## config.mk

```make
export PLATFORM = asap7
export DESIGN_NAME = block_state_ram
export DESIGN_NICKNAME = d
export VERILOG_FILES = /design/src/rtl/block_state_ram_pkg.sv /design/src/rtl/block_state_ram_load_fsm.sv /design/src/rtl/block_state_ram.sv
export SDC_FILE = /design/constraint.sdc
export NUM_CORES = 1
export LEC_CHECK = 0
export BUFFER_PORTS_ARGS = -buffer_cell BUFx3_ASAP7_75t_R
export CAP_MARGIN = 10
export CORE_MARGIN = 1
export CORE_UTILIZATION = 60
export CORNER = TC
export CTS_BUF_LIST = BUFx4_ASAP7_75t_R BUFx8_ASAP7_75t_R BUFx16f_ASAP7_75t_R
export CTS_CLUSTER_DIAMETER = 8
export DETAILED_ROUTE_END_ITERATION = 10
export GPL_ROUTABILITY_DRIVEN = 0
export PLACE_DENSITY = 0.91
export SETUP_SLACK_MARGIN = 2.0
export SYNTH_ARGS = -nofsm -noshare
export SYNTH_HDL_FRONTEND = slang
export SYNTH_SLANG_ARGS = --single-unit
```

## constraint.sdc

```tcl
# times in ps, capacitances in fF
create_clock -name clk -period 510 [get_ports clk]
set_clock_uncertainty 15 [all_clocks]
set_input_delay 153 -clock clk [delete_from_list [all_inputs] [get_ports clk]]
set_output_delay 153 -clock clk [all_outputs]
set_load 10 [all_outputs]
```

## src/rtl/block_state_ram_pkg.sv

```systemverilog
// block_state_ram_pkg
//   Shared definitions for the breakout block-state table:
//   default geometry, alive-bit position helper and the load FSM states.
package block_state_ram_pkg;

   localparam int unsigned DEFAULT_WIDTH      = 10;
   localparam int unsigned DEFAULT_ADDR_WIDTH = 5;

   // The alive flag sits in the top bit of every ROM / table entry.
   function automatic int unsigned alive_bit(input int unsigned width);
      return width - 1;
   endfunction

   typedef enum logic [1:0] {
      ST_IDLE  = 2'd0,
      ST_FETCH = 2'd1,
      ST_DRAIN = 2'd2,
      ST_DONE  = 2'd3
   } load_state_t;

endpackage

```

## src/rtl/block_state_ram_load_fsm.sv

```systemverilog
// block_load_fsm
//   Sequences the position-ROM address during a level load and produces
//   capture strobes for the table, compensating for the one-clock ROM latency.
// Ports:
//   clk, reset     : rising-edge clock, asynchronous active-high reset
//   i_start        : load request (honoured only in IDLE)
//   o_rom_addr     : address issued to the ROM
//   o_clear        : clear alive vector / count (load accepted this cycle)
//   o_cap_valid    : rom data present this cycle belongs to o_cap_addr
//   o_cap_addr     : table index to write with the current rom data
//   o_busy         : FETCH, DRAIN or DONE
//   o_done         : one-cycle load-complete pulse
module block_load_fsm
   import block_state_ram_pkg::*;
#(
   parameter int unsigned ADDR_WIDTH = DEFAULT_ADDR_WIDTH
) (
   input  logic                  clk,
   input  logic                  reset,
   input  logic                  i_start,
   output logic [ADDR_WIDTH-1:0] o_rom_addr,
   output logic                  o_clear,
   output logic                  o_cap_valid,
   output logic [ADDR_WIDTH-1:0] o_cap_addr,
   output logic                  o_busy,
   output logic                  o_done
);

   load_state_t           r_state;
   load_state_t           w_state_nxt;
   logic [ADDR_WIDTH-1:0] r_rom_addr;
   logic [ADDR_WIDTH-1:0] w_rom_addr_nxt;

   always_ff @(posedge clk or posedge reset) begin
      if (reset) begin
         r_state    <= ST_IDLE;
         r_rom_addr <= '0;
      end else begin
         r_state    <= w_state_nxt;
         r_rom_addr <= w_rom_addr_nxt;
      end
   end

   always_comb begin
      w_state_nxt    = r_state;
      w_rom_addr_nxt = r_rom_addr;
      o_clear        = 1'b0;
      o_cap_valid    = 1'b0;
      o_cap_addr     = r_rom_addr;
      o_busy         = 1'b1;
      o_done         = 1'b0;
      case (r_state)
         ST_IDLE: begin
            o_busy = 1'b0;
            if (i_start) begin
               w_state_nxt    = ST_FETCH;
               w_rom_addr_nxt = '0;
               o_clear        = 1'b1;
            end
         end
         ST_FETCH: begin
            // rom_q now holds the word for the address issued last cycle;
            // on the first FETCH cycle (address 0 just issued) there is none.
            o_cap_valid = (r_rom_addr != '0);
            o_cap_addr  = r_rom_addr - ADDR_WIDTH'(1);
            if (r_rom_addr == '1) begin
               w_state_nxt = ST_DRAIN;
            end else begin
               w_rom_addr_nxt = r_rom_addr + ADDR_WIDTH'(1);
            end
         end
         ST_DRAIN: begin
            // Last address was held, so rom_q is its word.
            o_cap_valid = 1'b1;
            o_cap_addr  = r_rom_addr;
            w_state_nxt = ST_DONE;
         end
         ST_DONE: begin
            o_done      = 1'b1;
            w_state_nxt = ST_IDLE;
         end
         default: begin
            w_state_nxt = ST_IDLE;
         end
      endcase
   end

   assign o_rom_addr = r_rom_addr;

endmodule

```

## src/rtl/block_state_ram.sv

```systemverilog
// block_state_ram
//   Writable copy of the level's block table. Loaded from the position ROM on
//   request, then serves a registered read port to the renderer and clears
//   blocks on collision hits, tracking the live count and level-clear.
// Ports:
//   clk, reset            : rising-edge clock, asynchronous active-high reset
//   load_start            : request a (re)load from ROM
//   load_busy / load_done : load in progress / one-cycle completion pulse
//   rom_addr / rom_q      : position ROM interface (one-clock latency)
//   rd_addr               : renderer read address
//   rd_data / rd_alive    : registered position field and alive flag
//   hit_valid / hit_addr  : collision hit report
//   hit_ready             : hits accepted (not loading)
//   alive_count           : number of live blocks
//   level_clear           : one-cycle pulse when the last block is hit
module block_state_ram
   import block_state_ram_pkg::*;
#(
   parameter int unsigned WIDTH      = DEFAULT_WIDTH,
   parameter int unsigned ADDR_WIDTH = DEFAULT_ADDR_WIDTH
) (
   input  logic                  clk,
   input  logic                  reset,
   input  logic                  load_start,
   output logic                  load_busy,
   output logic                  load_done,
   output logic [ADDR_WIDTH-1:0] rom_addr,
   input  logic [WIDTH-1:0]      rom_q,
   input  logic [ADDR_WIDTH-1:0] rd_addr,
   output logic [WIDTH-2:0]      rd_data,
   output logic                  rd_alive,
   input  logic                  hit_valid,
   input  logic [ADDR_WIDTH-1:0] hit_addr,
   output logic                  hit_ready,
   output logic [ADDR_WIDTH:0]   alive_count,
   output logic                  level_clear
);

   localparam int unsigned DEPTH = 2 ** ADDR_WIDTH;
   localparam int unsigned CW    = ADDR_WIDTH + 1;
   localparam int unsigned AB    = alive_bit(WIDTH);

   logic [WIDTH-2:0]      r_mem [DEPTH];
   logic [DEPTH-1:0]      r_alive;
   logic [CW-1:0]         r_count;
   logic                  r_level_clear;
   logic [WIDTH-2:0]      r_rd_data;
   logic                  r_rd_alive;

   logic                  w_clear;
   logic                  w_cap_valid;
   logic [ADDR_WIDTH-1:0] w_cap_addr;
   logic                  w_busy;
   logic                  w_done;
   logic                  w_hit_acc;

   block_load_fsm #(
      .ADDR_WIDTH (ADDR_WIDTH)
   ) u_load_fsm (
      .clk         (clk),
      .reset       (reset),
      .i_start     (load_start),
      .o_rom_addr  (rom_addr),
      .o_clear     (w_clear),
      .o_cap_valid (w_cap_valid),
      .o_cap_addr  (w_cap_addr),
      .o_busy      (w_busy),
      .o_done      (w_done)
   );

   // A hit only counts on a live block; the count guard keeps the
   // counter from wrapping even if the vector and count ever disagree.
   assign w_hit_acc = hit_valid && !w_busy && r_alive[hit_addr] && (r_count != '0);

   // Position storage carries no reset.
   always_ff @(posedge clk) begin
      if (w_cap_valid) begin
         r_mem[w_cap_addr] <= rom_q[WIDTH-2:0];
      end
   end

   always_ff @(posedge clk or posedge reset) begin
      if (reset) begin
         r_alive       <= '0;
         r_count       <= '0;
         r_level_clear <= 1'b0;
      end else begin
         r_level_clear <= 1'b0;
         if (w_clear) begin
            r_alive <= '0;
            r_count <= '0;
         end else if (w_cap_valid) begin
            r_alive[w_cap_addr] <= rom_q[AB];
            if (rom_q[AB]) begin
               r_count <= r_count + CW'(1);
            end
         end else if (w_hit_acc) begin
            r_alive[hit_addr] <= 1'b0;
            r_count           <= r_count - CW'(1);
            if (r_count == CW'(1)) begin
               r_level_clear <= 1'b1;
            end
         end
      end
   end

   // Read port samples pre-hit state, so a same-cycle hit shows next read.
   always_ff @(posedge clk or posedge reset) begin
      if (reset) begin
         r_rd_data  <= '0;
         r_rd_alive <= 1'b0;
      end else begin
         r_rd_data  <= r_mem[rd_addr];
         r_rd_alive <= r_alive[rd_addr];
      end
   end

   assign rd_data     = r_rd_data;
   // Gated combinationally so nothing is drawn from the very first busy cycle.
   assign rd_alive    = r_rd_alive && !w_busy;
   assign load_busy   = w_busy;
   assign load_done   = w_done;
   assign hit_ready   = !w_busy;
   assign alive_count = r_count;
   assign level_clear = r_level_clear;

endmodule
```

Yosys cells after proc, flatten, opt, wreduce, memory -nomap -nowiden. Memories as Yosys holds them, arrays and structs flattened. A register that Yosys moved wholly into a read port is not among the register bits. Index checks and enable logic that the tools add are counted.

Register bits: 47. Bits in latches: 0. RAM bits: 288. Bits in read-only memories: 0. Input port bits: 24. Output and inout port bits: 25. Logic and storage cells: 75. Memories: 1.

Add/subtract/negate cells: 4. Multiply operators: 0. Div/mod/pow operators: 0. Magnitude comparators: 5. Eq/ne operators: 9. Shift operators: 0. Multiplexer cells: 34. Bitwise gates (word level): 2. Reductions and logical operators: 14.

Memory list: r_mem (depth 32, bits a word 9, rd ports 1, clocked after Yosys merged registers in 1, write ports 1, RTL line block_state_ram.sv:43) `logic [WIDTH-2:0] r_mem [DEPTH];`.

Operators with widths (number): 32-bit two-way mux (3); 32-bit bitwise AND (1); 32-bit bitwise mux (1); 32-bit NOT (1); 6-bit two-way mux (4); 5-bit by 6-bit < comparator with 1-bit output, second input constant (3); 5-bit two-way mux (3); 1-bit two-way mux (14); 1-bit binary-select mux with 5-bit select (2); 1-bit demux with 5-bit select (2); 5-bit by 1-bit greater-or-equal comparator with 1-bit output, second input constant (2); 5-bit case mux with 2 select lines (1); 2-bit case mux with 4 select lines (1); 6-bit by 1-bit adder with 6-bit output, second input constant (1); 6-bit by 1-bit equality test with 1-bit output, second input constant (1); 1-bit logical AND (6); 6-bit nonzero test (1); 6-bit by 1-bit subtractor with 6-bit output, second input constant (1); 5-bit by 1-bit adder with 5-bit output, second input constant (1); 5-bit equality test, second input constant (1); 5-bit nonzero test (1); 5-bit by 1-bit subtractor with 5-bit output, second input constant (1); 2-bit equality test, second input constant (2); 2-bit two-way mux (2); other kinds (10) (12).

Depth between registers and ports, before layout.
Depth in word-level cells: 9. Gate-level depth with buffers: 12. Gate-level depth less buffers: 8.

Modules after synthesis. From an unflattened synthesis, not the netlist that was laid out.

Cell total of the unflattened synthesis: 2415. Area, all modules: 287.226 µm².

By module, submodules not included: block_state_ram (instances 1, cells an instance 2345, area each 278.288 µm², seq. area each 102.556 µm²); block_load_fsm (instances 1, cells an instance 70, area each 8.938 µm², seq. area each 2.654 µm²).

Worst setup path after synthesis. No wires, ideal clock.

Path type: in2reg. From: input hit_addr[3]. To: register r_alive[13]. Setup time: 18.8 ps. Arrival time: 431.7 ps. Data required time: 476.2 ps. Slack: 44.5 ps. Stages: 10. Buffers on the path: 2. Path through: BUFx6f -> INVx2 -> AND3x2 -> OA211x2 -> AO32x1 -> OR4x1 -> OR3x2 -> BUFx6f -> NAND2x1 -> AO21x2.

Word-level cells in the longest chain between the ends: 9. Elaborated cells between the ends (all ways): 15. Classes of those cells: order compare: 2; mux: 7; bitwise: 2; reduce/logical: 4.

RTL lines: from (decl) (RTL line block_state_ram.sv:33) `input logic [ADDR_WIDTH-1:0] hit_addr,`; 5-bit by 6-bit < comparator with 1-bit output (implied by the code) / 5-bit by 1-bit greater-or-equal comparator with 1-bit output (equally long branches) (RTL line block_state_ram.sv:98) `r_alive[hit_addr] <= 1'b0;`; 1-bit logical AND (implied by the code) (RTL line block_state_ram.sv:98); 1-bit two-way mux (implied by the code) (RTL line block_state_ram.sv:98); 1-bit demux with 5-bit select (RTL line block_state_ram.sv:98); 32-bit NOT (no line); 32-bit bitwise AND (no line); 32-bit two-way mux (RTL line block_state_ram.sv:97) `end else if (w_hit_acc) begin`; 32-bit two-way mux (RTL line block_state_ram.sv:92) `end else if (w_cap_valid) begin`; 32-bit two-way mux (RTL line block_state_ram.sv:89) `if (w_clear) begin`; to (signal, indexed assignment) (RTL line block_state_ram.sv:93) `r_alive[w_cap_addr] <= rom_q[AB];`; to (decl) (RTL line block_state_ram.sv:44) `logic [DEPTH-1:0] r_alive;`.

Several ways; a longest one is shown, not always the timed one. The select of a mux whose other input is x is not followed. A chain may end at the register's enable or synchronous reset.

Worst setup path after layout.
From: register u_load_fsm.r_state[0]. To: memory r_mem[19][3] (netlist name).

Word-level cells in the longest chain between the ends: 4. Elaborated cells between the ends (all ways): 6. Classes of those cells: eq/ne: 2; mux: 4.

RTL lines: from (decl) (RTL line block_state_ram_load_fsm.sv:29) `load_state_t r_state;`; from (signal assigned) (RTL line block_state_ram_load_fsm.sv:39) `r_state <= w_state_nxt;`; 2-bit equality test / 2-bit by 1-bit equality test with 1-bit output (equally long branches) (RTL line block_state_ram_load_fsm.sv:52) `case (r_state)`; 1-bit case mux with 2 select lines (RTL line block_state_ram_load_fsm.sv:52); 1-bit two-way mux (RTL line block_state_ram.sv:77) `if (w_cap_valid) begin`; 1-bit two-way mux (implied by the code) (RTL line block_state_ram.sv:78) `r_mem[w_cap_addr] <= rom_q[WIDTH-2:0];`; to (decl) (RTL line block_state_ram.sv:43).

Several ways; a longest one is shown, not always the timed one.

==> impl_metrics.json <==
{
  "wl_um": 5679,
  "grt_max_degree": 81,
  "via_per_inst": 8.150,
  "h-tree-depth": 2,
  "cp.required_ps": 587,
  "dr_wl_m3_um": 2879,
  "hold_depth": 2,
  "post-route-period-util_pct": 89.81,
  "grt_pass1_wl_um": 8842,
  "die-height_um": 23.25,
  "drc": 0,
  "syn2layout_area_growth_pct": 3.821,
  "cts-resized-gates": 0,
  "synth-seq-cells": 344,
  "slew_headroom_pct": 43.56,
  "fp.dieArea_sq_um": 540.5,
  "fmax_mhz": 2183,
  "rrSetupSlack_ps": 52,
  "critical_path.endpoint_type": "flip-flop",
  "ioPinCount": 49,
  "async_flop_share_pct": 16.28,
  "grt_overflow": 0,
  "cts_hold_buffers": 0,
  "top_layer": "M6",
  "reg2reg_from": "u_load_fsm.r_state[0]",
  "r2r_cells": 8,
  "tns_ps": 0,
  "cp.arrival_ps": 535,
  "synth.most_common_cell": "AO21x1",
  "vdd_drop_max_mv": 5.350,
  "antenna_cells": 0,
  "cts_buffer_depth": 3,
  "worstSetupPathType": "reg -> reg",
  "r2r_end": "r_mem[19][3]",
  "status": "complete, no violations",
  "dp_hpwl_um": 3703,
  "tightestPinTransition_ps": 180.6,
  "cts_setup_buffers": 0,
  "path_clk_slew_ps": 15,
  "synthTopCellsByArea": "DFFHQNx1, AO21x1, NAND2x1, NOR2x1, DFFASRHQNx1",
  "io_buffer_count": 48,
  "min_from": "r_mem[17][4]",
  "ys_seq_area_share_pct": 38.83,
  "die_w_um": 23.25,
  "cts_num_sinks": 344,
  "synth_flop_cell": "DFFHQNx1",
  "syn_area_per_cell_sq_um": 0.1218,
  "power_density_nw_per_um2": 12700,
  "final-max-slew-violation-count": 0,
  "wl_m2_um": 1797,
  "synth.distinct_cells": 44,
  "numCtsBuffers": 41,
  "fin_hold_ws_ps": 50.93,
  "p_leak_nw": 243.4,
  "wl_m4_um": 831,
  "synth_warnings": 1,
  "finalSetupViolCount": 0,
  "grt_pass1_vias": 17662,
  "maxCapViolCount": 0,
  "drt_iter0_drc": 609,
  "initial_core_util_pct": 60.62,
  "cts_tree": "built",
  "dpl-instance-area_sq_um": 271.3,
  "synth_area_sq_um": 270.9,
  "num_rows": 78,
  "post_drt_wl_per_cell_um": 2.354,
  "fin_area_sq_um": 281.3,
  "fin_nets": 2255,
  "final_layout_size_suffix_gt1_share_pct": 23.04,
  "min_to": "r_mem[17][4]",
  "dr.pass1.iters": 4,
  "synth_area_leader_cell": "DFFHQNx1",
  "fin_crit_ps": 458.0,
  "cts-root-buf": "BUFx4",
  "clk_latency_ps": 103,
  "synth_cells": 2225,
  "rsz0062_at_grt": "false",
  "hold_viol_final": 0,
  "via_count": 19667,
  "core_area_sq_um": 446.9,
  "synth_common_cells": "AO21x1, DFFHQNx1, NAND2x1, NOR2x1, INVx1",
  "postRouteAntennaNets": 0,
  "yosysTopAreaCellShare_pct": 31.00,
  "grt_use_total_pct": 12.44,
  "critPathMaxFanout": 17,
  "start_kind": "flip-flop",
  "min_path_type": "reg -> reg"
}
[registers in the layout (all words and copies together) (netlist names)]
signal / count
alive_count: 6
rd_data: 9
r_alive: 32
u_load_fsm.r_state: 2
r_rd_alive: 1
level_clear: 1
r_mem: 288
u_load_fsm.o_rom_addr: 5
[layout make-up]
| cell class | instances | area (sq um) |
|---|---|---|
| inverters | 212 | 9.390 |
| fillers | 2057 | 165.7 |
| multi-input cells | 1456 | 138.4 |
| tie cells | 56 | 2.449 |
| flip-flops and latches | 344 | 105.2 |
| clock buffers | 63 | 9.492 |
| clock inverters | 6 | 0.4520 |
| well taps | 156 | 4.549 |
| repair buffers | 120 | 11.34 |
[cell usage in the layout, fill, tap and decap left out, drive strengths merged]
master     instances
XNOR2              3
AOI211             6
AND3              89
AOI21             25
NAND2            266
OAI22              1
BUF              183
NOR3               1
OA22               1
AND2              35
AOI22              1
DFFHQN           288
OA21              93
TIEHI             56
AND5               4
AO22               1
OR3              111
NOR2             254
AND4              20
OA211            170
OAI21              3
OR4                9
AO21             305
INV              218
OR5                1
DFFASRHQN         56
AO221             11
AO32              38
OR2                8
[through the flow]
step / power [mW] / util [%] / setup slack [ps] / std cells
after floorplan: 2.802 / - / 44.55 / 2280
after detailed placement: 2.936 / 60.71 / -1.664 / 2344
after global routing: 3.666 / 62.93 / 43.05 / 2413
after global placement: 2.903 / 60.71 / 5.524 / 2344
final: 3.572 / 62.93 / 51.99 / 2413
after CTS: 3.552 / 62.93 / 56.48 / 2413
[worst max-delay path, stage by stage (launching register included)]
cell and delay, ps:
DFFASRHQNx1 87, INVx3 23, AND4x1 60, XNOR2x1 38, NAND2x1 13, OR2x2 38
OR3x1 89, BUFx3 46, OA21x2 25
[power breakdown]
group          internal [mW]  switching, mW  leakage [nW]
Clock                  0.354          0.281          13.0
Combinational          0.696          0.761           157
Sequential              1.26          0.220          73.2
Total                   2.31           1.26           243
[cells by family after synthesis]
logic type	Yosys count	share of synthesized area (%)
XOR/XNOR	3	0.1830
other	1	0.01614
flip-flops	344	38.83
AND/OR/NAND/NOR	798	26.16
buffers and inverters	424	10.07
AO/OA/AOI/OAI	655	24.74
[metal layers]
metal | GRT usage [%] | vias up
M4 | 2.654 | 194
M5 | 2.198 | 6
M2 | 28.83 | 10329
M1 | - | 7436
M7 | 0 | -
M3 | 26.60 | 1702
M6 | 0 | 0
[how the worst max path moves through the flow]
| stage | to | start |
|---|---|---|
| after floorplan | r_alive[13] | hit_addr[3] |
| after global placement | r_alive[7] | hit_addr[0] |
| after detailed placement | r_alive[22] | hit_addr[0] |
| after CTS | rom_addr[4] | u_load_fsm.o_rom_addr[4] |
| after global routing | rom_addr[4] | u_load_fsm.o_rom_addr[4] |
| final | r_mem[19][3] | u_load_fsm.r_state[0] |
No activity file was read; power rests on OpenSTA's default activity.
